This run uses the ASAP7 PDK with modified .lib files. The gates' delay, capacitance and power values were changed, so the results differ from those of the original ASAP7. The other PDK files (.lef, .gds, wire RC) are unchanged.

**src/rtl/fm_stream_feeder_pkg.sv**
```systemverilog
// ---------------------------------------------------------------------------
// fm_stream_feeder_pkg
// Shared definitions for the feature-map stream feeder:
//   - default geometry / width parameters for the feeder
//   - FSM state type
//   - helper to size the raster coordinate counters
// ---------------------------------------------------------------------------
package fm_stream_feeder_pkg;

    localparam int FEEDER_FM_SIZE_DEF    = 4;
    localparam int FEEDER_PADDING_DEF    = 1;
    localparam int FEEDER_DATA_WIDTH_DEF = 16;
    localparam int FEEDER_ADDR_WIDTH_DEF = 16;

    typedef enum logic [1:0] {
        ST_IDLE   = 2'd0,
        ST_STREAM = 2'd1,
        ST_FLUSH  = 2'd2,
        ST_DONE   = 2'd3
    } feeder_state_e;

    // Counter width able to hold 0..p_size (one beyond the last index).
    function automatic int cnt_width(input int p_size);
        return $clog2(p_size + 1);
    endfunction

endpackage

```
**src/rtl/fm_stream_feeder_if.sv**
```systemverilog
// ---------------------------------------------------------------------------
// fm_stream_feeder_if
// Bundles the feeder's control, BRAM read port and PE stream signals.
//   i_start / i_base_addr : transfer request and FM base address
//   o_rd_en / o_rd_addr   : BRAM read request (1-cycle read latency)
//   i_rd_data             : BRAM read data
//   o_data / o_en         : gap-free stream into the PE
//   o_busy / o_done       : transfer status
// master = the feeder, slave = its environment (controller, BRAM, PE).
// ---------------------------------------------------------------------------
interface fm_stream_feeder_if #(
    parameter int DATA_WIDTH = 16,
    parameter int ADDR_WIDTH = 16
);
    logic                  i_start;
    logic [ADDR_WIDTH-1:0] i_base_addr;
    logic                  o_rd_en;
    logic [ADDR_WIDTH-1:0] o_rd_addr;
    logic [DATA_WIDTH-1:0] i_rd_data;
    logic [DATA_WIDTH-1:0] o_data;
    logic                  o_en;
    logic                  o_busy;
    logic                  o_done;

    modport master (
        input  i_start, i_base_addr, i_rd_data,
        output o_rd_en, o_rd_addr, o_data, o_en, o_busy, o_done
    );

    modport slave (
        output i_start, i_base_addr, i_rd_data,
        input  o_rd_en, o_rd_addr, o_data, o_en, o_busy, o_done
    );
endinterface

```
**src/rtl/fm_stream_feeder_coord_counter.sv**
```systemverilog
// ---------------------------------------------------------------------------
// fm_coord_counter
// Raster (row, col) counter over a P_SIZE x P_SIZE grid.
// Ports:
//   i_clk, i_rst        : clock, async active-high reset
//   i_clear             : restart at (0,0) on the next edge
//   i_advance           : step to the next raster coordinate
//   o_row_nxt/o_col_nxt : coordinate the counter will hold after this edge
//   o_wrap              : current column is the last one
//   o_last              : current coordinate is (P_SIZE-1, P_SIZE-1)
// The next-coordinate outputs let a user register per-coordinate outputs
// in the same edge that the coordinate becomes current.
// ---------------------------------------------------------------------------
module fm_coord_counter
    import fm_stream_feeder_pkg::*;
#(
    parameter  int P_SIZE = 6,
    localparam int CW     = cnt_width(P_SIZE)
) (
    input  logic          i_clk,
    input  logic          i_rst,
    input  logic          i_clear,
    input  logic          i_advance,
    output logic [CW-1:0] o_row_nxt,
    output logic [CW-1:0] o_col_nxt,
    output logic          o_wrap,
    output logic          o_last
);

    localparam logic [CW-1:0] LAST_IDX = CW'(P_SIZE - 1);

    logic [CW-1:0] row_q, row_d;
    logic [CW-1:0] col_q, col_d;

    assign o_wrap    = (col_q == LAST_IDX);
    assign o_last    = o_wrap && (row_q == LAST_IDX);
    assign o_row_nxt = row_d;
    assign o_col_nxt = col_d;

    // Next coordinate: clear has priority, column wrap carries into the row.
    always_comb begin
        row_d = row_q;
        col_d = col_q;
        if (i_clear) begin
            row_d = {CW{1'b0}};
            col_d = {CW{1'b0}};
        end else if (i_advance) begin
            if (o_wrap) begin
                col_d = {CW{1'b0}};
                row_d = row_q + CW'(1'b1);
            end else begin
                col_d = col_q + CW'(1'b1);
            end
        end else begin
            row_d = row_q;
            col_d = col_q;
        end
    end

    // Coordinate registers.
    always_ff @(posedge i_clk or posedge i_rst) begin
        if (i_rst) begin
            row_q <= {CW{1'b0}};
            col_q <= {CW{1'b0}};
        end else begin
            row_q <= row_d;
            col_q <= col_d;
        end
    end

endmodule

```
**src/rtl/fm_stream_feeder.sv**
```systemverilog
// ---------------------------------------------------------------------------
// fm_stream_feeder
// Reads one FM_SIZE x FM_SIZE feature map from a synchronous BRAM in raster
// order, surrounds it with PADDING zero rows/columns and drives a gap-free
// (FM_SIZE+2*PADDING)^2-word stream into a PE (which has no backpressure
// and resets itself whenever o_en drops).
// Ports:
//   i_clk, i_rst : clock, async active-high reset
//   bus (master) : start/base, BRAM read port, PE stream, busy/done
// Timing with the accepted start in cycle 0 and N_OUT = P_SIZE^2:
//   reads on cycles 1..N_OUT, o_en on 2..N_OUT+1, o_done on N_OUT+2.
// ---------------------------------------------------------------------------
module fm_stream_feeder
    import fm_stream_feeder_pkg::*;
#(
    parameter int FM_SIZE    = FEEDER_FM_SIZE_DEF,
    parameter int PADDING    = FEEDER_PADDING_DEF,
    parameter int DATA_WIDTH = FEEDER_DATA_WIDTH_DEF,
    parameter int ADDR_WIDTH = FEEDER_ADDR_WIDTH_DEF
) (
    input  logic            i_clk,
    input  logic            i_rst,
    fm_stream_feeder_if.master bus
);

    localparam int P_SIZE = FM_SIZE + 2 * PADDING;
    localparam int CW     = cnt_width(P_SIZE);
    localparam int PW     = ADDR_WIDTH + $clog2(FM_SIZE * FM_SIZE);

    localparam logic [CW-1:0] PAD_LO = CW'(PADDING);
    localparam logic [CW-1:0] FM_LIM = CW'(FM_SIZE);

    feeder_state_e         state_q, state_d;
    logic [ADDR_WIDTH-1:0] base_q, base_d;
    logic                  rd_en_q, rd_en_d;
    logic [ADDR_WIDTH-1:0] rd_addr_q, rd_addr_d;
    logic                  valid_q, valid_d;
    logic                  pad_q, pad_d;
    logic                  busy_q, busy_d;
    logic                  done_q, done_d;

    logic                  cnt_clear_s;
    logic                  cnt_adv_s;
    logic                  cnt_last_s;
    logic                  wrap_unused_s;
    logic [CW-1:0]         row_nxt_s, col_nxt_s;
    logic [CW-1:0]         row_off_s, col_off_s;
    logic                  inb_nxt_s;
    logic                  issue_s;
    logic [ADDR_WIDTH-1:0] addr_calc_s;

    fm_coord_counter #(
        .P_SIZE (P_SIZE)
    ) u_coord (
        .i_clk     (i_clk),
        .i_rst     (i_rst),
        .i_clear   (cnt_clear_s),
        .i_advance (cnt_adv_s),
        .o_row_nxt (row_nxt_s),
        .o_col_nxt (col_nxt_s),
        .o_wrap    (wrap_unused_s),
        .o_last    (cnt_last_s)
    );

    // Offsets into the unpadded map. A coordinate inside the top/left pad
    // wraps to a value >= FM_SIZE, so one unsigned compare per axis covers
    // both pad sides.
    assign row_off_s = row_nxt_s - PAD_LO;
    assign col_off_s = col_nxt_s - PAD_LO;
    assign inb_nxt_s = (row_off_s < FM_LIM) && (col_off_s < FM_LIM);

    // Address is formed wide and truncated, so it wraps modulo 2^ADDR_WIDTH.
    assign addr_calc_s = ADDR_WIDTH'(PW'(row_off_s) * PW'(FM_SIZE)
                                     + PW'(col_off_s) + PW'(base_d));

    // FSM next state, counter control and base latch.
    always_comb begin
        state_d     = state_q;
        base_d      = base_q;
        cnt_clear_s = 1'b0;
        cnt_adv_s   = 1'b0;
        case (state_q)
            ST_IDLE: begin
                if (bus.i_start) begin
                    state_d     = ST_STREAM;
                    base_d      = bus.i_base_addr;
                    cnt_clear_s = 1'b1;
                end else begin
                    state_d = ST_IDLE;
                end
            end
            ST_STREAM: begin
                if (cnt_last_s) begin
                    state_d = ST_FLUSH;
                end else begin
                    cnt_adv_s = 1'b1;
                end
            end
            ST_FLUSH: state_d = ST_DONE;
            ST_DONE:  state_d = ST_IDLE;
            default:  state_d = ST_IDLE;
        endcase
    end

    // Registered outputs are computed from the coordinate that becomes
    // current on this edge, so reads appear in the first STREAM cycle.
    // The pad flag is simply the previous cycle's "no read issued".
    always_comb begin
        issue_s   = (state_d == ST_STREAM) && inb_nxt_s;
        rd_en_d   = issue_s;
        rd_addr_d = issue_s ? addr_calc_s : rd_addr_q;
        valid_d   = (state_q == ST_STREAM);
        pad_d     = (state_q == ST_STREAM) && !rd_en_q;
        busy_d    = (state_d == ST_STREAM) || (state_d == ST_FLUSH);
        done_d    = (state_d == ST_DONE);
    end

    // State and output registers.
    always_ff @(posedge i_clk or posedge i_rst) begin
        if (i_rst) begin
            state_q   <= ST_IDLE;
            base_q    <= {ADDR_WIDTH{1'b0}};
            rd_en_q   <= 1'b0;
            rd_addr_q <= {ADDR_WIDTH{1'b0}};
            valid_q   <= 1'b0;
            pad_q     <= 1'b0;
            busy_q    <= 1'b0;
            done_q    <= 1'b0;
        end else begin
            state_q   <= state_d;
            base_q    <= base_d;
            rd_en_q   <= rd_en_d;
            rd_addr_q <= rd_addr_d;
            valid_q   <= valid_d;
            pad_q     <= pad_d;
            busy_q    <= busy_d;
            done_q    <= done_d;
        end
    end

    assign bus.o_rd_en   = rd_en_q;
    assign bus.o_rd_addr = rd_addr_q;
    assign bus.o_en      = valid_q;
    assign bus.o_busy    = busy_q;
    assign bus.o_done    = done_q;
    // BRAM data passes straight through so the stream adds no extra cycle.
    assign bus.o_data    = (valid_q && !pad_q) ? bus.i_rd_data : {DATA_WIDTH{1'b0}};

endmodule

```
**src/flat_wrapper.sv**
```systemverilog
// flat-port wrapper written by rule: the top's interface ports become plain ports
module fm_stream_feeder_flat import fm_stream_feeder_pkg::*;
#(
    parameter int FM_SIZE    = FEEDER_FM_SIZE_DEF,
    parameter int PADDING    = FEEDER_PADDING_DEF,
    parameter int DATA_WIDTH = FEEDER_DATA_WIDTH_DEF,
    parameter int ADDR_WIDTH = FEEDER_ADDR_WIDTH_DEF
)
  (i_clk, i_rst, bus_i_start, bus_i_base_addr, bus_i_rd_data, bus_o_rd_en, bus_o_rd_addr, bus_o_data, bus_o_en, bus_o_busy, bus_o_done);
  fm_stream_feeder_if #(.DATA_WIDTH(DATA_WIDTH), .ADDR_WIDTH(ADDR_WIDTH)) bus_i ();
  input  logic i_clk;
  input  logic i_rst;
  input wire logic [$bits(bus_i.i_start)-1:0] bus_i_start;
  input wire logic [$bits(bus_i.i_base_addr)-1:0] bus_i_base_addr;
  input wire logic [$bits(bus_i.i_rd_data)-1:0] bus_i_rd_data;
  output wire logic [$bits(bus_i.o_rd_en)-1:0] bus_o_rd_en;
  output wire logic [$bits(bus_i.o_rd_addr)-1:0] bus_o_rd_addr;
  output wire logic [$bits(bus_i.o_data)-1:0] bus_o_data;
  output wire logic [$bits(bus_i.o_en)-1:0] bus_o_en;
  output wire logic [$bits(bus_i.o_busy)-1:0] bus_o_busy;
  output wire logic [$bits(bus_i.o_done)-1:0] bus_o_done;
  assign bus_i.i_start = bus_i_start;
  assign bus_i.i_base_addr = bus_i_base_addr;
  assign bus_i.i_rd_data = bus_i_rd_data;
  assign bus_o_rd_en = bus_i.o_rd_en;
  assign bus_o_rd_addr = bus_i.o_rd_addr;
  assign bus_o_data = bus_i.o_data;
  assign bus_o_en = bus_i.o_en;
  assign bus_o_busy = bus_i.o_busy;
  assign bus_o_done = bus_i.o_done;
  fm_stream_feeder #(.FM_SIZE(FM_SIZE), .PADDING(PADDING), .DATA_WIDTH(DATA_WIDTH), .ADDR_WIDTH(ADDR_WIDTH)) u_core (.i_clk(i_clk), .i_rst(i_rst), .bus(bus_i));
endmodule
```
**config.mk**
```make
export PLATFORM = asap7
export DESIGN_NAME = fm_stream_feeder_flat
export DESIGN_NICKNAME = d
export VERILOG_FILES = /design/src/rtl/fm_stream_feeder_pkg.sv /design/src/rtl/fm_stream_feeder_if.sv /design/src/rtl/fm_stream_feeder_coord_counter.sv /design/src/rtl/fm_stream_feeder.sv /design/src/flat_wrapper.sv
export SDC_FILE = /design/constraint.sdc
export NUM_CORES = 1
export LEC_CHECK = 0
export BUFFER_PORTS_ARGS = -buffer_cell BUFx4_ASAP7_75t_R
export CORE_MARGIN = 1
export CORE_UTILIZATION = 59
export CORNER = WC
export CTS_CLUSTER_SIZE = 40
export DETAILED_ROUTE_END_ITERATION = 8
export PLACE_DENSITY_LB_ADDON = 0.05
export SLEW_MARGIN = 40
export SYNTH_ARGS = -nofsm -noshare
export SYNTH_HDL_FRONTEND = slang
export SYNTH_SLANG_ARGS = --single-unit
export WC_NLDM_LIB_FILES = /design/modified/asap7sc7p5t_AO_RVT_SS_nldm_211120.lib /design/modified/asap7sc7p5t_INVBUF_RVT_SS_nldm_220122.lib /design/modified/asap7sc7p5t_OA_RVT_SS_nldm_211120.lib /design/modified/asap7sc7p5t_SIMPLE_RVT_SS_nldm_211120.lib /design/modified/asap7sc7p5t_SEQ_RVT_SS_nldm_220123.lib
```
**constraint.sdc**
```tcl
# times in ps, capacitances in fF
create_clock -name i_clk -period 1800 [get_ports i_clk]
set_input_delay 270 -clock i_clk [delete_from_list [all_inputs] [get_ports i_clk]]
set_output_delay 270 -clock i_clk [all_outputs]
set_load 0.5 [all_outputs]
```
**asap7_excerpts/config.mk**
```make
# From asap7/config.mk (excerpt)
# The design's config.mk overrides what is set with ?=.
export DONT_USE_CELLS          = *x1p*_ASAP7* *xp*_ASAP7*
export DONT_USE_CELLS          += SDF* ICG*
export PLACE_DENSITY ?= 0.60
export MIN_ROUTING_LAYER       ?= M2
export MIN_CLK_ROUTING_LAYER   ?= M4
export MAX_ROUTING_LAYER       ?= M7
```
**asap7_excerpts/tech.lef**
```lef
# From asap7/lef/asap7_tech_1x_201209.lef (excerpt)
LAYER M2
  TYPE ROUTING ;
  DIRECTION HORIZONTAL ;
  WIDTH 0.018 ;
  PITCH 0.045 0.036 ;
END M2
LAYER M3
  TYPE ROUTING ;
  DIRECTION VERTICAL ;
  PITCH 0.036 ;
  WIDTH 0.018 ;
END M3
LAYER M4
  TYPE ROUTING ;
  DIRECTION HORIZONTAL ;
  PITCH 0.048 ;
  WIDTH 0.024 ;
END M4
LAYER M5
  TYPE ROUTING ;
  DIRECTION VERTICAL ;
  PITCH 0.048 ;
  WIDTH 0.024 ;
END M5
LAYER M6
  TYPE ROUTING ;
  DIRECTION HORIZONTAL ;
  PITCH 0.064 ;
  WIDTH 0.032 ;
END M6
LAYER M7
  TYPE ROUTING ;
  DIRECTION VERTICAL ;
  PITCH 0.064 ;
  WIDTH 0.032 ;
  TYPE ROUTING ;
  DIRECTION VERTICAL ;
END M7
# From asap7/lef/asap7sc7p5t_28_R_1x_220121a.lef (excerpt)
SITE asap7sc7p5t
  CLASS CORE ;
  SIZE 0.054 BY 0.270 ;
END asap7sc7p5t
```
**asap7_excerpts/setRC.tcl**
```tcl
# From asap7/setRC.tcl (excerpt)
# kohm/um and fF/um, for estimates until the routed wires are extracted.
set_layer_rc -layer M2 -resistance 4.62311E-02 -capacitance 1.84542E-01
set_layer_rc -layer M3 -resistance 3.63251E-02 -capacitance 1.53955E-01
set_layer_rc -layer M4 -resistance 2.03083E-02 -capacitance 1.89434E-01
set_layer_rc -layer M5 -resistance 1.93005E-02 -capacitance 1.71593E-01
set_layer_rc -layer M6 -resistance 1.18619E-02 -capacitance 1.76146E-01
set_layer_rc -layer M7 -resistance 1.25311E-02 -capacitance 1.47030E-01
set_wire_rc -signal -resistance 3.23151E-02 -capacitance 1.73323E-01
set_wire_rc -clock -resistance 5.13971E-02 -capacitance 1.44549E-01
```
**asap7_excerpts/modified/cells.lib**
```liberty
/* modified .lib: these are not the original PDK's values */
/* Excerpt of the modified library that the flow read. It holds, for a selection of cell families,
   the type with the most instances after synthesis (run 1). Some cells of the worst setup path
   after synthesis (run 1) are included. Delay tables are given for some arcs of that path, cut to
   the rows and columns near its slews and loads. Where several tables fit an arc's edges, the
   slowest sets its delay; tables that set no delay on this path are left out. The other tables are
   samples, cut to their first index points. Units and nominal conditions, the same in each file,
   are given once. Everything else is left out. */
/* /design/modified/asap7sc7p5t_AO_RVT_SS_nldm_211120.lib (modified) */
library (asap7sc7p5t_AO_RVT_SS_nldm_211120) {
  delay_model : table_lookup;
  capacitive_load_unit (1,ff);
  leakage_power_unit : "1pW";
  time_unit : "1ps";
  voltage_unit : "1V";
  nom_voltage : 0.63;
  lu_table_template (delay_template_7x7_x1) {
    variable_1 : input_net_transition;
    variable_2 : total_output_net_capacitance;
  }
  power_lut_template (power_template_7x7_x1) {
    variable_1 : input_transition_time;
    variable_2 : total_output_net_capacitance;
  }
  cell (AO21x1_ASAP7_75t_R) {
    area : 0.08748;
    leakage_power () {
      value : 829.696;
    }
    pin (Y) {
      direction : output;
      function : "(A1 * A2) + (B)";
      timing () {
        related_pin : "A2";
        timing_sense : positive_unate;
        timing_type : combinational;
        cell_fall (delay_template_7x7_x1) {
          index_1 ("40, 80");
          index_2 ("1.44, 2.88, 5.76");
          values ( \
            "43.3962, 51.402, 65.9151", \
            "51.6875, 60.0126, 74.9366" \
          );
        }
      }
      internal_power () {
        related_pin : "B";
        when : "(!A1 * !A2)";
        rise_power (power_template_7x7_x1) {
          index_1 ("5, 10, 20");
          index_2 ("0.72, 1.44, 2.88");
          values ( \
            "0.0999066, 0.103184, 0.105689", \
            "0.0970126, 0.100417, 0.103158", \
            "0.0916917, 0.0947038, 0.0981144" \
          );
        }
      }
    }
    pin (A1) {
      direction : input;
      capacitance : 0.668858;
    }
    pin (A2) {
      direction : input;
      capacitance : 0.686728;
    }
    pin (B) {
      direction : input;
      capacitance : 0.687883;
    }
  }
}
/* /design/modified/asap7sc7p5t_INVBUF_RVT_SS_nldm_220122.lib (modified) */
library (asap7sc7p5t_INVBUF_RVT_SS_nldm_211120) {
  lu_table_template (delay_template_7x7_x1) {
    variable_1 : input_net_transition;
    variable_2 : total_output_net_capacitance;
  }
  cell (BUFx2_ASAP7_75t_R) {
    area : 0.0729;
    leakage_power () {
      value : 2017.91;
    }
    pin (Y) {
      direction : output;
      function : "A";
    }
    pin (A) {
      direction : input;
      capacitance : 0.7091;
    }
  }
  cell (BUFx3_ASAP7_75t_R) {
    area : 0.08748;
    pin (Y) {
      direction : output;
      function : "A";
      timing () {
        related_pin : "A";
        timing_sense : positive_unate;
        timing_type : combinational;
        cell_rise (delay_template_7x7_x1) {
          index_1 ("20, 40, 80");
          index_2 ("5.76, 11.52");
          values ( \
            "46.5892, 62.2734", \
            "54.92, 70.5931", \
            "67.3618, 83.1546" \
          );
        }
      }
    }
    pin (A) {
      direction : input;
      capacitance : 0.82279;
    }
  }
  cell (INVx1_ASAP7_75t_R) {
    area : 0.04374;
    leakage_power () {
      value : 784.945;
    }
    pin (Y) {
      direction : output;
      function : "!A";
      timing () {
        related_pin : "A";
        timing_sense : negative_unate;
        timing_type : combinational;
        cell_rise (delay_template_7x7_x1) {
          index_1 ("5, 10, 20");
          index_2 ("0.72, 1.44");
          values ( \
            "6.95522, 10.2363", \
            "8.19385, 11.4976", \
            "10.647, 14.0202" \
          );
        }
      }
    }
    pin (A) {
      direction : input;
      capacitance : 0.584554;
    }
  }
}
/* /design/modified/asap7sc7p5t_OA_RVT_SS_nldm_211120.lib (modified) */
library (asap7sc7p5t_OA_RVT_SS_nldm_211120) {
  lu_table_template (delay_template_7x7_x1) {
    variable_1 : input_net_transition;
    variable_2 : total_output_net_capacitance;
  }
  cell (OA21x2_ASAP7_75t_R) {
    area : 0.10206;
    leakage_power () {
      value : 2345.94;
    }
    pin (Y) {
      direction : output;
      function : "(A1 * B) + (A2 * B)";
    }
    pin (A1) {
      direction : input;
      capacitance : 0.492485;
    }
    pin (A2) {
      direction : input;
      capacitance : 0.521207;
    }
    pin (B) {
      direction : input;
      capacitance : 0.510344;
    }
  }
  cell (OAI21x1_ASAP7_75t_R) {
    area : 0.11664;
    pin (Y) {
      direction : output;
      function : "(!A1 * !A2) + (!B)";
      timing () {
        related_pin : "B";
        timing_sense : negative_unate;
        timing_type : combinational;
        when : "(!A1 * A2)";
        cell_rise (delay_template_7x7_x1) {
          index_1 ("5, 10, 20, 40");
          index_2 ("0.72, 1.44");
          values ( \
            "6.14482, 7.98532", \
            "7.50158, 9.33323", \
            "9.84525, 12.0739", \
            "12.9961, 16.1087" \
          );
        }
      }
    }
    pin (A1) {
      direction : input;
      capacitance : 0.98711;
    }
    pin (A2) {
      direction : input;
      capacitance : 0.839392;
    }
    pin (B) {
      direction : input;
      capacitance : 1.12086;
    }
  }
}
/* /design/modified/asap7sc7p5t_SIMPLE_RVT_SS_nldm_211120.lib (modified) */
library (asap7sc7p5t_SIMPLE_RVT_SS_nldm_211120) {
  lu_table_template (delay_template_7x7_x1) {
    variable_1 : input_net_transition;
    variable_2 : total_output_net_capacitance;
  }
  power_lut_template (power_template_7x7_x1) {
    variable_1 : input_transition_time;
    variable_2 : total_output_net_capacitance;
  }
  cell (AND3x1_ASAP7_75t_R) {
    area : 0.08748;
    leakage_power () {
      value : 995.148;
    }
    pin (Y) {
      direction : output;
      function : "(A * B * C)";
      timing () {
        related_pin : "C";
        timing_sense : positive_unate;
        timing_type : combinational;
        cell_rise (delay_template_7x7_x1) {
          index_1 ("5, 10");
          index_2 ("0.72, 1.44, 2.88");
          values ( \
            "25.967, 30.4501, 38.247", \
            "26.8889, 31.3709, 39.1585" \
          );
        }
      }
      internal_power () {
        related_pin : "C";
        rise_power (power_template_7x7_x1) {
          index_1 ("5, 10, 20");
          index_2 ("0.72, 1.44");
          values ( \
            "0.0670399, 0.0695312", \
            "0.06544, 0.0678759", \
            "0.0632114, 0.0654931" \
          );
        }
      }
    }
    pin (A) {
      direction : input;
      capacitance : 0.652915;
    }
    pin (B) {
      direction : input;
      capacitance : 0.608248;
    }
    pin (C) {
      direction : input;
      capacitance : 0.607308;
    }
  }
  cell (FAx1_ASAP7_75t_R) {
    area : 0.20412;
    leakage_power () {
      value : 3276.44;
    }
    pin (CON) {
      direction : output;
      function : "(!A * !B) + (!A * !CI) + (!B * !CI)";
      timing () {
        related_pin : "CI";
        timing_sense : negative_unate;
        timing_type : combinational;
        when : "(A * !B)";
        cell_fall (delay_template_7x7_x1) {
          index_1 ("80, 160");
          index_2 ("1.44, 2.88");
          values ( \
            "57.525, 74.1797", \
            "76.9291, 99.104" \
          );
        }
      }
    }
    pin (SN) {
      direction : output;
      function : "(A * B * !CI) + (A * !B * CI) + (!A * B * CI) + (!A * !B * !CI)";
    }
    pin (A) {
      direction : input;
      capacitance : 2.30355;
    }
    pin (B) {
      direction : input;
      capacitance : 2.52048;
    }
    pin (CI) {
      direction : input;
      capacitance : 1.91266;
    }
  }
  cell (NAND2x1_ASAP7_75t_R) {
    area : 0.08748;
    leakage_power () {
      value : 958.706;
    }
    pin (Y) {
      direction : output;
      function : "(!A) + (!B)";
      timing () {
        related_pin : "A";
        timing_sense : negative_unate;
        timing_type : combinational;
        cell_rise (delay_template_7x7_x1) {
          index_1 ("5, 10, 20");
          index_2 ("0.72, 1.44");
          values ( \
            "11.0202, 14.5146", \
            "12.2307, 15.7551", \
            "14.8352, 18.3382" \
          );
        }
      }
    }
    pin (A) {
      direction : input;
      capacitance : 1.32261;
    }
    pin (B) {
      direction : input;
      capacitance : 1.32195;
    }
  }
  cell (NOR2x1_ASAP7_75t_R) {
    area : 0.08748;
    leakage_power () {
      value : 1325.48;
    }
    pin (Y) {
      direction : output;
      function : "(!A * !B)";
      timing () {
        related_pin : "B";
        timing_sense : negative_unate;
        timing_type : combinational;
        cell_fall (delay_template_7x7_x1) {
          index_1 ("40, 80");
          index_2 ("0.72, 1.44, 2.88");
          values ( \
            "19.7738, 24.7696, 32.5725", \
            "26.7781, 33.8119, 44.5198" \
          );
        }
      }
    }
    pin (A) {
      direction : input;
      capacitance : 0.883793;
    }
    pin (B) {
      direction : input;
      capacitance : 0.898315;
    }
  }
  cell (OR3x1_ASAP7_75t_R) {
    area : 0.08748;
    leakage_power () {
      value : 973.409;
    }
    pin (Y) {
      direction : output;
      function : "(A) + (B) + (C)";
      timing () {
        related_pin : "B";
        timing_sense : positive_unate;
        timing_type : combinational;
        cell_fall (delay_template_7x7_x1) {
          index_1 ("10, 20");
          index_2 ("0.72, 1.44");
          values ( \
            "33.9437, 38.245", \
            "35.5831, 39.8887" \
          );
        }
      }
    }
    pin (A) {
      direction : input;
      capacitance : 0.637048;
    }
    pin (B) {
      direction : input;
      capacitance : 0.592647;
    }
    pin (C) {
      direction : input;
      capacitance : 0.593252;
    }
  }
  cell (TIEHIx1_ASAP7_75t_R) {
    area : 0.04374;
    leakage_power () {
      value : 0.891531;
    }
    pin (H) {
      direction : output;
      function : "1";
    }
  }
  cell (XNOR2x2_ASAP7_75t_R) {
    area : 0.16038;
    leakage_power () {
      value : 3312.76;
    }
    pin (Y) {
      direction : output;
      function : "(A * B) + (!A * !B)";
      timing () {
        related_pin : "A";
        timing_sense : positive_unate;
        timing_type : combinational;
        when : "B";
        cell_rise (delay_template_7x7_x1) {
          index_1 ("5, 10");
          index_2 ("1.44, 2.88");
          values ( \
            "23.5249, 27.8664", \
            "24.5012, 28.8443" \
          );
        }
      }
    }
    pin (A) {
      direction : input;
      capacitance : 0.866103;
    }
    pin (B) {
      direction : input;
      capacitance : 0.824439;
    }
  }
}
/* /design/modified/asap7sc7p5t_SEQ_RVT_SS_nldm_220123.lib (modified) */
library (asap7sc7p5t_SEQ_RVT_SS_nldm_220123) {
  lu_table_template (delay_template_7x7) {
    variable_1 : input_net_transition;
    variable_2 : total_output_net_capacitance;
  }
  power_lut_template (passive_power_template_7x1) {
    variable_1 : input_transition_time;
  }
  cell (DFFASRHQNx1_ASAP7_75t_R) {
    area : 0.37908;
    leakage_power () {
      value : 4004.39;
    }
    pin (QN) {
      direction : output;
      function : "IQN";
      timing () {
        related_pin : "CLK";
        timing_sense : non_unate;
        timing_type : rising_edge;
        cell_rise (delay_template_7x7) {
          index_1 ("5, 10");
          index_2 ("0.72, 1.44, 2.88");
          values ( \
            "71.6405, 79.3648, 92.1732", \
            "73.3904, 81.1287, 93.9333" \
          );
        }
      }
    }
    pin (CLK) {
      direction : input;
      capacitance : 0.447001;
      internal_power () {
        when : "(!D * !RESETN * !SETN * !QN)";
        rise_power (passive_power_template_7x1) {
          index_1 ("5, 10, 20");
          values ( \
            "0.165569, 0.164343, 0.162401" \
          );
        }
      }
    }
    pin (D) {
      direction : input;
      capacitance : 0.543645;
    }
    pin (RESETN) {
      direction : input;
      capacitance : 0.725146;
    }
    pin (SETN) {
      direction : input;
      capacitance : 1.0572;
    }
    ff (IQN,IQNN) {
      clear : "!SETN";
      clocked_on : "CLK";
      next_state : "!D";
      preset : "!RESETN";
    }
  }
}
```
# results with the modified .lib
# --- After elaboration in Yosys (flattened, before gate mapping) ---
# Cells that the tools add are included.
totals:
  regBits: 45
  out_inout_bits: 36
  wordCells: 51
classes:
  n_addsub: 6
  magnitude_cmp: 2
  eq_ne: 8
  n_mux: 16
  n_reduce_logical: 9
op_table:
  columns: ["operator", "n"]
  rows:
  - ["16-bit 2-to-1 mux", 3]
  - ["3-bit 2-to-1 mux", 6]
  - ["16-bit adder", 1]
  - ["2-bit == test, second input constant", 4]
  - ["2-bit one-hot mux with 4 select lines", 1]
  - ["3-bit by 1-bit adder with 3-bit output, second input constant", 2]
  - ["5-bit by 3-bit adder with 6-bit output", 1]
  - ["3-bit == test, second input constant", 2]
  - ["3-bit < comparator, second input constant", 2]
  - ["3-bit by 1-bit subtractor with 3-bit output, second input constant", 2]
  - ["1-bit logical AND", 5]
  - ["1-bit 2-to-1 mux", 5]
  - ["2-bit by 1-bit == test with 1-bit output, second input constant", 2]
  - ["1-bit logical NOT", 2]
  - ["2-bit logical NOT", 1]
  - ["2-bit 2-to-1 mux", 1]
  - ["1-bit logical OR", 1]

# --- Longest topological paths before layout ---
# Gate-level depths: netlist (run 1).
depth:
  ltp_word: 10
  depth_mapped: 17
  mapped_depth_nobuf: 15

# --- Modules after synthesis ---
# Synthesis (run 1) repeated with hierarchy kept, for this count alone.
unflattened:
  cells_unflattened: 328
  area_unflattened_um2: 44.556
modules_own_cells:
  columns: ["module", "n_inst", "cells_each", "area_per_inst_um2"]
  rows:
  - ["fm_stream_feeder", 1, 292, 39.556]
  - ["fm_coord_counter", 1, 36, 5.001]

# --- Worst setup path after synthesis (run 1) ---
# Ideal clock, no wire load.
synth_path:
  path_kind: "input -> register"
  startpoint: "in bus_i_start"
  endpoint: "reg u_core.rd_addr_q[12], in the netlist u_core.bus.o_rd_addr[12]"
  setup_ps: 34.6
  t_arrival_ps: 1085.1
  slack_ps: 680.4
  stages: 17
  n_path_buf: 4
  cell_sequence: "AND3x1 > BUFx3 > BUFx2 > BUFx2 > NOR2x1 > AO21x1 > AND2x2 > FAx1 > FAx1 > FAx1 > NOR2x1 > AO21x1 > AND3x4 > BUFx12f > AND3x1 > OR3x1 > OAI21x1"
synth_via:
  word_cells_on_any_way: 17
  classes_between: "add/sub (4); order compare (2); eq/ne (1); mux (8); reduce/logical (2)"
synth_lines:
  columns: ["element", "line_no", "rtl"]
  rows:
  - ["start: declaration", "flat_wrapper.sv:13", "input wire logic [$bits(bus_i.i_start)-1:0] bus_i_start;"]
  - ["16-bit 2-to-1 mux", "fm_stream_feeder.sv:84", "if (bus.i_start) begin"]
  - ["16-bit 2-to-1 mux", "fm_stream_feeder.sv:82", "case (state_q)"]
  - ["via u_core.base_d[0]", "fm_stream_feeder.sv:34", "logic [ADDR_WIDTH-1:0] base_q, base_d;"]
  - ["16-bit adder", "fm_stream_feeder.sv:74", "+ PW'(col_off_s) + PW'(base_d));"]
  - ["end signal: assignment", "fm_stream_feeder.sv:124", "rd_addr_q <= {ADDR_WIDTH{1'b0}};"]
  - ["end signal: assignment", "fm_stream_feeder.sv:133", "rd_addr_q <= rd_addr_d;"]
  - ["end: declaration", "fm_stream_feeder.sv:36", "logic [ADDR_WIDTH-1:0] rd_addr_q, rd_addr_d;"]
# The timed path passes the listed nets, and every way through them passes these cells.
# A chain may end at the register's enable or synchronous reset.

# --- Worst setup path after layout (run 1) ---
# Same ends and word-level chain as after synthesis.

# --- Cells and area after synthesis (run 1), for the excerpt's cell types ---
synth_cells_by_type:
  columns: ["lib_cell", "n", "total_area_um2"]
  rows:
  - ["DFFASRHQNx1", 45, 17.059]
  - ["INVx1", 35, 1.531]
  - ["AO21x1", 27, 2.362]
  - ["AND3x1", 26, 2.274]
  - ["NOR2x1", 21, 1.837]
  - ["OA21x2", 18, 1.837]
  - ["BUFx2", 17, 1.239]
  - ["OR3x1", 12, 1.050]
  - ["NAND2x1", 11, 0.962]
  - ["XNOR2x2", 10, 1.604]
  - ["FAx1", 3, 0.612]
  - ["OAI21x1", 2, 0.233]
  - ["BUFx3", 2, 0.175]
  - ["TIEHIx1", 1, 0.044]
  - ["other types (21)", 57, 6.984]
  - ["total", 287, 39.803]

# --- Worst setup path after synthesis (run 1), arc by arc ---
# Ideal clock, no wire load.
synth_path_start:
  path_kind: "input -> register"
  input_arrival_ps: 270.0
synth_arcs:
  columns: ["lib_cell", "pins", "edges", "input_transition_ps", "output_load_fF", "cell_delay_ps"]
  rows:
  - ["AND3x1", "C -> Y", "rise -> rise", 0.0, 2.14, 33.3]
  - ["BUFx3", "A -> Y", "rise -> rise", 31.3, 8.28, 58.2]
  - ["BUFx2", "A -> Y", "rise -> rise", 56.2, 7.48, 76.2]
  - ["BUFx2", "A -> Y", "rise -> rise", 73.0, 7.88, 83.3]
  - ["NOR2x1", "B -> Y", "rise -> fall", 76.9, 0.69, 25.9]
  - ["AO21x1", "B -> Y", "fall -> fall", 25.2, 1.86, 43.5]
  - ["AND2x2", "B -> Y", "fall -> fall", 27.3, 1.91, 28.8]
  - ["FAx1", "CI -> CON", "fall -> rise", 13.5, 1.91, 52.2]
  - ["FAx1", "CI -> CON", "rise -> fall", 99.0, 2.42, 74.3]
  - ["FAx1", "CI -> CON", "fall -> rise", 89.4, 3.05, 95.4]
  - ["NOR2x1", "A -> Y", "rise -> fall", 143.5, 1.69, 51.1]
  - ["AO21x1", "A2 -> Y", "fall -> fall", 51.7, 2.34, 50.9]
  - ["AND3x4", "B -> Y", "fall -> fall", 31.5, 3.04, 36.5]
  - ["BUFx12f", "A -> Y", "fall -> fall", 14.6, 7.46, 34.9]
  - ["AND3x1", "A -> Y", "fall -> fall", 17.7, 1.93, 23.7]
  - ["OR3x1", "B -> Y", "fall -> fall", 18.4, 1.12, 37.7]
  - ["OAI21x1", "B -> Y", "fall -> rise", 18.4, 0.54, 8.9]
synth_path_end:
  t_arrival_ps: 1085.1
  required_ps: 1765.4
  slack_ps: 680.4

# results with the modified .lib
==> summary.txt, run 1 <==
Final layout
  • Fillers: 376
  • Most frequent cells in the layout: 70 x BUFx4, 45 x DFFASRHQNx1, 45 x TIEHIx1, 34 x INVx1, 27 x AO21x1
  • Area delta synth->final: 24.9%
  • Multi-input logic area: about 19 sq um
  • Ant diodes: 0
  • Storage cell area: 17.1 sq um
  • Core Util, Final: approximately 75%
  • Layout Nets: around 430
  • Commonest non-fill, non-tap cell in the layout: BUFx4
  • Finished Layout Cells: 450
  • Share of cells above drive strength 1: 37.7%

Yosys
  • Compound-gate portion of the synthesized area: between 15 and 20%
  • Post-synthesis simple-gate area fraction: between 20% and 30%
  • Cells after Synth: roughly 290
  • Sequential fraction of the synthesis area: 42.9%
  • Synth Flop Type: DFFASRHQNx1
  • Adder-cell share of the synthesized area: under 10%
  • Async SR Flop Fraction: between 90% and 100%
  • Main combinational cell family by area after synthesis: simple AND/OR/NAND/NOR gates
  • Syn Area/Cell: 0.139 sq um
  • FF+latch count, synth: 45
  • Warnings from Yosys: 1
  • Syn Std Cell Area: about 40 sq um
  • Synth cell types: 35
  • Xor-xnor portion of the synthesized cell area: under 10%

Detailed routing
  • Vias: around 2800
  • DRT iter0 DRCs: around 130
  • Average vias per placed instance: 6.32
  • Post-Route WL: roughly 760 microns
  • Router iterations before antenna repair: 3
  • Residual DRC: 0
  • Post-route ant nets: 0
  • Average wire per standard cell: 1.69 microns

Worst hold path
  • Worst Hold Endpoint: u_core.bus.o_rd_addr[10]$_DFFE_PP0P_
  • Hold depth: 1
  • HP Start: u_core.bus.o_rd_addr[10]$_DFFE_PP0P_
  • Min-Delay Path Class: reg -> reg

Power and ir drop
  • Post-layout total power: between 0.15 and 0.2 mW
  • Worst IR Drop VDD: between 1 and 1.5 mV
  • Leak Pwr: about 470 nW
  • Power Density: roughly 3400 nW/um^2

Timing
  • Final setup vio count: 0
  • Max-slew violations: 0
  • Post-layout minimum cycle time: ~900 ps
  • Worst-Margin Slew: 175 ps
  • Fmax achieved: between 1000 and 1500 MHz
  • Final-report hold violation count: 0
  • WHS: 73.4 ps
  • Period utilisation layout: between 40% and 50%
  • Clock Skew: 11.2 ps
  • Unrepaired setup endpoints after global routing: no
  • Fin Setup TNS: 0 ps
  • Max_slew headroom: between 40% and 50%

Placement
  • Placer Congestion: around 0.53
  • Buffers added on ports: 70
  • HPWL reported at the end of detailed placement: around 580 microns
  • Placed cells: roughly 440

Worst setup path
  • Crit path required time: roughly 1900 ps
  • Terminus of the critical flop-to-flop path: u_core.bus.o_rd_addr[12]$_DFFE_PP0P_
  • Worst setup SP type: input port
  • Critical path class: in -> reg
  • WP data arrival: slightly below 1000 ps
  • R2r startpoint: u_core.u_coord.col_q[0]$_DFF_PP0_
  • Worst setup EP type: register
  • Crit Path Max Fanout: 10
  • FF-to-FF path depth: 15
  • Flop2flop setup slack: 930 ps

Global route
  • Global-route wire length before repair: about 1200 microns
  • GRT Util Overall: 9.37%
  • Vias in the first global route: roughly 2700
  • Largest net degree at the start of global routing: 46
  • Grt ovf: 0

CTS
  • Clock sink count: 45
  • # hold bufs at CTS: 0
  • CTS Buffer Depth: 2
  • Root buffer cell: BUFx2
  • # Post-CTS Setup Buffers: 0
  • Worst skew pair latency: approximately 110 ps
  • Clock-pin transition on the worst setup and hold timing paths: between 70 and 80 ps
  • CTS Buf Count: 5
  • CTS resizes: 0
  • TritonCTS clock tree: built
  • H-tree lvl count: 2

Floorplan
  • Die Wd: 10.2 microns
  • Area of the die: around 100 sq um
  • Die height: slightly above 10 microns
  • Rows: 30
  • Core ar.: about 66 sq um
  • I/O pin total: 71
  • Initial Utilization: 60.3%

Status
  • Status: finished clean

Flow run
  • Max-Cap Viols: 0
==> registers in the layout, summed over array words and instances (netlist names), 2 cells and up <==
signal	cells
u_core.u_coord.col_q	3
u_core.base_q	16
u_core.bus.o_rd_addr	16
u_core.u_coord.row_q	3
u_core.state_q	2
==> metrics by stage <==
stage               cell area [sq um]  setup slack [ps]
floorplan                        41.7               680
global placement                 49.0               774
detailed placement               49.1               801
CTS                              49.5               917
global route                     49.7               898
finish                           49.7               915
==> report_power, final <==
part | switching (mW) | internal [mW]
combinational | 0.0614 | 0.0615
clock | 0.00722 | 0.00195
sequential | 0.00765 | 0.0307
==> per-layer routing <==
| metal | track usage, % | routed length [microns] | part of all wire, % | vias up |
|---|---|---|---|---|
| M7 | 0 | 0 | 0 | - |
| M6 | 0 | 0 | 0 | 0 |
| M5 | 2.54 | 29 | 3.8 | 0 |
| M4 | 3.81 | 99 | 13 | 40 |
| M3 | 18.8 | 366 | 48 | 188 |
| M2 | 20.8 | 264 | 35 | 1524 |
| M1 | - | - | - | 1094 |
==> cell families (layout without fill, tap and decap cells) <==
family                   after synthesis  in the layout
flip-flops                            45             45
XOR/XNOR                              16             16
other                                  1             45
AO/OA/AOI/OAI                         64             64
adder cells (fa/ha/maj)                3              3
buffers and inverters                 57            116
AND/OR/NAND/NOR                      101            101
==> critical path: stages <==
cell	delay, ps
BUFx4	37
AND3x1	74
NOR2x1	33
AO21x1	47
AND2x2	30
FAx1	56
FAx1	84
FAx1	103
NOR2x1	54
AO21x1	53
AND3x4	43
AND3x1	27
OR3x1	38
OAI21x1	9
==> worst max path at each step <==
stage                     slack (ps)  cells past startpoint                              endpoint        start
after floorplan                  680                     17  u_core.bus.o_rd_addr[12]$_DFFE_PP0P_  bus_i_start
after global placement           774                     13  u_core.bus.o_rd_addr[12]$_DFFE_PP0P_  bus_i_start
after detailed placement         801                     14  u_core.bus.o_rd_addr[12]$_DFFE_PP0P_  bus_i_start
after CTS                        917                     14  u_core.bus.o_rd_addr[12]$_DFFE_PP0P_  bus_i_start
after global routing             898                     14  u_core.bus.o_rd_addr[12]$_DFFE_PP0P_  bus_i_start
final                            915                     14  u_core.bus.o_rd_addr[12]$_DFFE_PP0P_  bus_i_start
==> synthesized netlist by cell type (2+ instances only) <==
master,number,share of area (%)
OR2x2,5,1.1
XOR2x2,4,1.6
OAI21x1,2,0.59
AO21x1,27,5.9
XOR2x1,2,0.88
INVx2,2,0.29
DFFASRHQNx1,45,43
BUFx3,2,0.44
BUFx2,17,3.1
AND2x2,14,3.1
AND3x1,26,5.7
INVx1,35,3.8
AOI21x1,3,0.88
OR4x1,3,0.77
XNOR2x2,10,4.0
OA21x2,18,4.6
AND5x1,2,0.59
OA211x2,8,2.3
OR3x1,12,2.6
NAND3x1,3,1.2
NOR2x1,21,4.6
FAx1,3,1.5
NAND2x1,11,2.4
==> final cells by class <==
cell class	instances	area share (%)
multi-input combinational	184	39.0
inverter	37	3.37
clock buffer	6	0.968
tie	45	3.96
timing repair buffer	73	14.9
tap	60	3.52
sequential	45	34.3
Note: power is estimated with default switching activity, not from simulation.
==> run 2, diff against run 1 <==
Settings changed: CORE_UTILIZATION 59 to 55.
Clock period 1800 ps to 920 ps, I/O delays scaled along.
# results with the modified .lib
==> summary.txt, run 2 (synthesis gave the netlist of run 1 again) <==
Final layout
  • Commonest non-fill, non-tap cell in the layout: BUFx4
  • Area delta synth->final: 25.5%
  • Ant diodes: 0
  • Core Util, Final: 70.4%
  • Most frequent cells in the layout: 71 x BUFx4, 45 x DFFASRHQNx1, 45 x TIEHIx1, 34 x INVx1, 27 x AO21x1
  • Multi-input logic area: ~19 sq um
  • Finished Layout Cells: between 400 and 500
  • Share of cells above drive strength 1: between 30% and 40%
  • Storage cell area: approximately 17 sq um
  • Layout Nets: 430
  • Fillers: around 380

Worst setup path
  • R2r startpoint: u_core.u_coord.col_q[2]$_DFF_PP0_
  • Worst setup EP type: register
  • Setup crit start: u_core.u_coord.col_q[2]$_DFF_PP0_
  • Worst setup SP type: register
  • Crit path required time: between 1000 and 1500 ps
  • WP data arrival: 953 ps
  • Crit Path Max Fanout: 8
  • Critical path class: reg -> reg

Power and ir drop
  • Clock power share: between 5 and 6%
  • Leak Pwr: 478 nW
  • NetSw: 0.150 mW
  • Logic pwr share: 72.3%
  • Switching Share: 44.7%
  • Power Density: roughly 6700 nW/um^2
  • Part of the power in registers: 22.1%
  • Pint: about 0.18 mW
  • Worst IR Drop VDD: around 2.3 mV
  • Post-layout total power: 0.335 mW

CTS
  • Worst skew pair latency: roughly 110 ps
  • Clock-pin transition on the worst setup and hold timing paths: around 77 ps
  • CTS resizes: 0
  • CTS Buffer Depth: 2
  • # Post-CTS Setup Buffers: 0
  • CTS Buf Count: 5
  • Clock sink count: 45
  • TritonCTS clock tree: built
  • Root buffer cell: BUFx2
  • H-tree lvl count: 2
  • # hold bufs at CTS: 0

Floorplan
  • Rows: 31
  • Core ar.: between 70 and 80 sq um
  • Area of the die: approximately 110 sq um
  • Initial Utilization: 56.1%
  • Die Wd: 10.5 microns
  • Die height: between 10 and 15 microns
  • I/O pin total: slightly above 70

Timing
  • WHS: ~66 ps
  • Worst-Margin Slew: about 170 ps
  • Fin Setup TNS: 0 ps
  • Final-report hold violation count: 0
  • Max-slew violations: 0
  • Unrepaired setup endpoints after global routing: no
  • Fmax achieved: 1150 MHz
  • Max_slew headroom: 45.5%
  • Clock Skew: around 12 ps
  • Period utilisation layout: around 94%
  • Final setup vio count: 0
  • Post-layout minimum cycle time: between 800 and 900 ps

Global route
  • Vias in the first global route: 2728
  • Global-route wire length before repair: approximately 1200 microns
  • Grt ovf: 0
  • GRT Util Overall: under 10%
  • Largest net degree at the start of global routing: 46

Placement
  • Placed cells: roughly 450
  • Buffers added on ports: 70
  • Placer Congestion: 0.537
  • HPWL reported at the end of detailed placement: between 500 and 600 microns

Status
  • Status: finished clean

Detailed routing
  • Residual DRC: 0
  • Average wire per standard cell: ~1.7 microns
  • Post-Route WL: approximately 750 microns
  • Vias: approximately 2900
  • Average vias per placed instance: approximately 6.3
  • Post-route ant nets: 0
  • Router iterations before antenna repair: 3
  • DRT iter0 DRCs: 69

Worst hold path
  • HP Start: bus_i_base_addr[13]
  • Min-Delay Path Class: in -> reg

Flow run
  • Max-Cap Viols: 0
==> run 2: cell type report <==
class | count | area share [%]
sequential | 45 | 34.2
tap | 62 | 3.62
tie | 45 | 3.94
clock inverter | 1 | 0.146
timing repair buffer | 74 | 15.0
multi-input combinational | 184 | 38.8
clock buffer | 6 | 0.964
inverter | 37 | 3.36
==> run 2: power by group through the flow <==
stage / combinational, mW / clock [mW] / sequential (mW)
after floorplan: 0.210 / 0 / 0.0729
after global placement: 0.238 / 0 / 0.0750
after detailed placement: 0.239 / 0 / 0.0752
after CTS: 0.241 / 0.0194 / 0.0743
after global routing: 0.254 / 0.0204 / 0.0755
final: 0.242 / 0.0188 / 0.0743
==> run 2: final timing paths <==
| path | to | slack (ps) | cells past startpoint |
|---|---|---|---|
| setup / recovery | u_core.bus.o_rd_addr[12]$_DFFE_PP0P_ | 53 | 15 |
| hold / removal | u_core.base_q[13]$_DFF_PP0_ | 66 | 2 |
| setup reg to reg | u_core.bus.o_rd_addr[12]$_DFFE_PP0P_ | 53 | 15 |
| hold reg to reg | u_core.bus.o_rd_addr[10]$_DFFE_PP0P_ | 72 | 1 |
| max in group asynchronous | u_core.bus.o_busy$_DFF_PP0_ | 800 | 2 |
| min in group asynchronous | u_core.bus.o_rd_addr[4]$_DFFE_PP0P_ | 66 | 2 |
==> run 2: worst max-delay path, stage by stage (launching register included) <==
cell and delay (ps):
DFFASRHQNx1 127, NOR2x1 42, AND5x1 45, OR3x1 41
AO21x1 33, OA211x2 42, XNOR2x2 33, FAx1 61
FAx1 82, FAx1 109, NOR2x1 50, AO21x1 52
AND3x4 44, AND3x1 26, OR3x1 39, OAI21x1 10
==> run 2: per-layer routing <==
metal  GRT usage, %  routed length [microns]
M7                0                        0
M3             16.2                      339
M2             20.2                      303
M5             2.45                       28
M6                0                        0
M4             3.16                       84
==> run 2: metrics by stage <==
| step | instance area [sq um] | setup slack [ps] |
|---|---|---|
| 3_3_place_gp | 49.2 | 78.9 |
| 3_5_place_dp | 49.2 | 66.5 |
| 5_1_grt | 49.9 | 24.1 |
| 4_1_cts | 49.8 | 54.0 |
| 2_1_floorplan | 42.0 | 2.79 |
| 6_report | 49.9 | 53.5 |
==> run 3, diff against run 2 <==
Settings changed: CELL_PAD_IN_SITES_DETAIL_PLACEMENT set to 1, CELL_PAD_IN_SITES_GLOBAL_PLACEMENT set to 1, CORE_UTILIZATION 55 to 43.
# results with the modified .lib
==> summary.txt, run 3 (synthesis gave the netlist of run 1 again) <==
Detailed routing
  • DRT iter0 DRCs: 79
  • Router iterations before antenna repair: 2
  • Residual DRC: 0
  • Post-Route WL: roughly 830 microns
  • Post-route ant nets: 0
  • Average vias per placed instance: 6.08
  • Average wire per standard cell: between 1.5 and 2 microns
  • Vias: around 2800

Power and ir drop
  • Clock power share: roughly 5.6%
  • NetSw: 0.151 mW
  • Logic pwr share: between 70 and 80%
  • Post-layout total power: 0.336 mW
  • Leak Pwr: between 400 and 500 nW
  • Pint: around 0.19 mW
  • Switching Share: between 40 and 50%
  • Power Density: 6690 nW/um^2
  • Part of the power in registers: a little over a fifth
  • Worst IR Drop VDD: roughly 2.2 mV

Final layout
  • Layout Nets: approximately 430
  • Ant diodes: 0
  • Share of cells above drive strength 1: 38.1%
  • Area delta synth->final: 26.3%
  • Core Util, Final: a little under three fifths
  • Finished Layout Cells: approximately 460
  • Most frequent cells in the layout: 71 x BUFx4, 45 x DFFASRHQNx1, 45 x TIEHIx1, 35 x INVx1, 27 x AO21x1
  • Commonest non-fill, non-tap cell in the layout: BUFx4

Worst setup path
  • WP data arrival: 937 ps
  • Worst setup EP type: register
  • Cell Chain, Critical Path: INVx1 > NAND2x1 > OR3x1 > AO21x1 > OA211x2 > XNOR2x2 > FAx1 > FAx1 > FAx1 > NOR2x1 > AO21x1 > AND3x4 > AND3x1 > OR3x1 > OAI21x1
  • Critical path class: reg -> reg
  • Crit path top cell by count: FAx1
  • Crit path required time: 1005 ps
  • Worst path max stage delay: 130 ps
  • Crit Path Max Fanout: 8
  • CP max-delay cell: DFFASRHQNx1
  • Worst setup SP type: register

Timing
  • Fin Setup TNS: 0 ps
  • Fmax achieved: 1170 MHz
  • Max_slew headroom: between 40% and 50%
  • Unrepaired setup endpoints after global routing: no
  • Final setup vio count: 0
  • Clock Skew: between 10 and 15 ps
  • Period utilisation layout: between 90 and 100%
  • Final WS setup: ~68 ps
  • Final-report hold violation count: 0
  • Post-layout minimum cycle time: 852 ps
  • Max-slew violations: 0
  • Worst-Margin Slew: 172 ps

Global route
  • Grt ovf: 0
  • Largest net degree at the start of global routing: 46
  • Global-route wire length before repair: roughly 1300 microns
  • Vias in the first global route: between 2000 and 3000
  • GRT Util Overall: 7.66%

Floorplan
  • I/O pin total: a little over 70
  • Die height: ~12 microns
  • Rows: 35
  • Die Wd: between 10 and 15 microns
  • Core ar.: between 90 and 100 sq um
  • Initial Utilization: 44.1%
  • Area of the die: 135 sq um

CTS
  • # Post-CTS Setup Buffers: 0
  • Clock-pin transition on the worst setup and hold timing paths: 78 ps
  • CTS Buffer Depth: 2
  • CTS resizes: 0
  • H-tree lvl count: 2
  • CTS Buf Count: 5
  • # hold bufs at CTS: 0
  • Worst skew pair latency: 111 ps
  • Root buffer cell: BUFx2
  • Clock sink count: 45
  • TritonCTS clock tree: built

Status
  • Status: finished clean

Worst hold path
  • Min-Delay Path Class: in -> async

Placement
  • Buffers added on ports: 70
  • Placer Congestion: roughly 0.56
  • HPWL reported at the end of detailed placement: 643 microns
  • Placed cells: roughly 450
  • Post-place setup slack: 64.0 ps

Flow run
  • Max-Cap Viols: 0
run 3: cell count changes in the layout (fill, tap and decap cells not counted), sizes merged:
| cell | delta |
|---|---|
| BUF | +1 |
| INV | +1 |
run 3: stage by stage:
stage / cell area (sq um) / hold slack (ps)
6_report: 50.3 / 57.2
5_1_grt: 50.3 / 54.1
4_1_cts: 50.1 / 62.1
3_5_place_dp: 49.5 / 75.1
3_3_place_gp: 49.5 / 73.3
2_1_floorplan: 42.0 / 70.6
run 3: per-layer routing:
metal	vias up	wire length, microns	GRT usage, %	part of all wire, %
M1	1098	-	-	-
M2	1529	340	18.6	41
M3	162	371	14.4	45
M4	33	83	2.57	10
M5	0	31	2.14	3.8
M6	0	0	0	0
M7	-	0	0	0
run 3: area by class of cell:
cell class | instances | area, sq um
fill | 659 | 40.1
sequential | 45 | 17.1
tap | 70 | 2.04
inverter | 37 | 1.68
clock inverter | 2 | 0.117
tie | 45 | 1.97
multi-input combinational | 184 | 19.4
timing repair buffer | 75 | 7.57
clock buffer | 6 | 0.452
run 3: worst max-delay path: cells and delay by family (launching register included):
family / cells / cell delay (ps)
xor gates and xnor gates: 1 / 34
DFF: 1 / 130
and+or+nand+nor: 6 / 230
buffers and inverters: 1 / 43
AOI/OAI and AO/OA: 4 / 136
adders and majority gates: 3 / 250
run 3: path summary, 6_finish.rpt:
| kind | startpoint | to | slack [ps] | cells after the start |
|---|---|---|---|---|
| min in group i_clk | bus_i_base_addr[13] | u_core.base_q[13]$_DFF_PP0_ | 66 | 2 |
| min reg2reg | u_core.bus.o_rd_addr[10]$_DFFE_PP0P_ | u_core.bus.o_rd_addr[10]$_DFFE_PP0P_ | 73 | 1 |
| max reg2reg | u_core.state_q[0]$_DFF_PP0_ | u_core.bus.o_rd_addr[12]$_DFFE_PP0P_ | 68 | 15 |
| min | i_rst | u_core.bus.o_rd_addr[3]$_DFFE_PP0P_ | 57 | 2 |
| max in group asynchronous | i_rst | u_core.state_q[0]$_DFF_PP0_ | 795 | 2 |
| max | u_core.state_q[0]$_DFF_PP0_ | u_core.bus.o_rd_addr[12]$_DFFE_PP0P_ | 68 | 15 |
run 3: power groups by stage:
stage	Combinational (mW)	Sequential (mW)	Clock [mW]
3_5_place_dp	0.243	0.0748	0
3_3_place_gp	0.241	0.0746	0
5_1_grt	0.257	0.0751	0.0212
4_1_cts	0.244	0.0739	0.0196
6_report	0.244	0.0738	0.0190
2_1_floorplan	0.210	0.0729	0
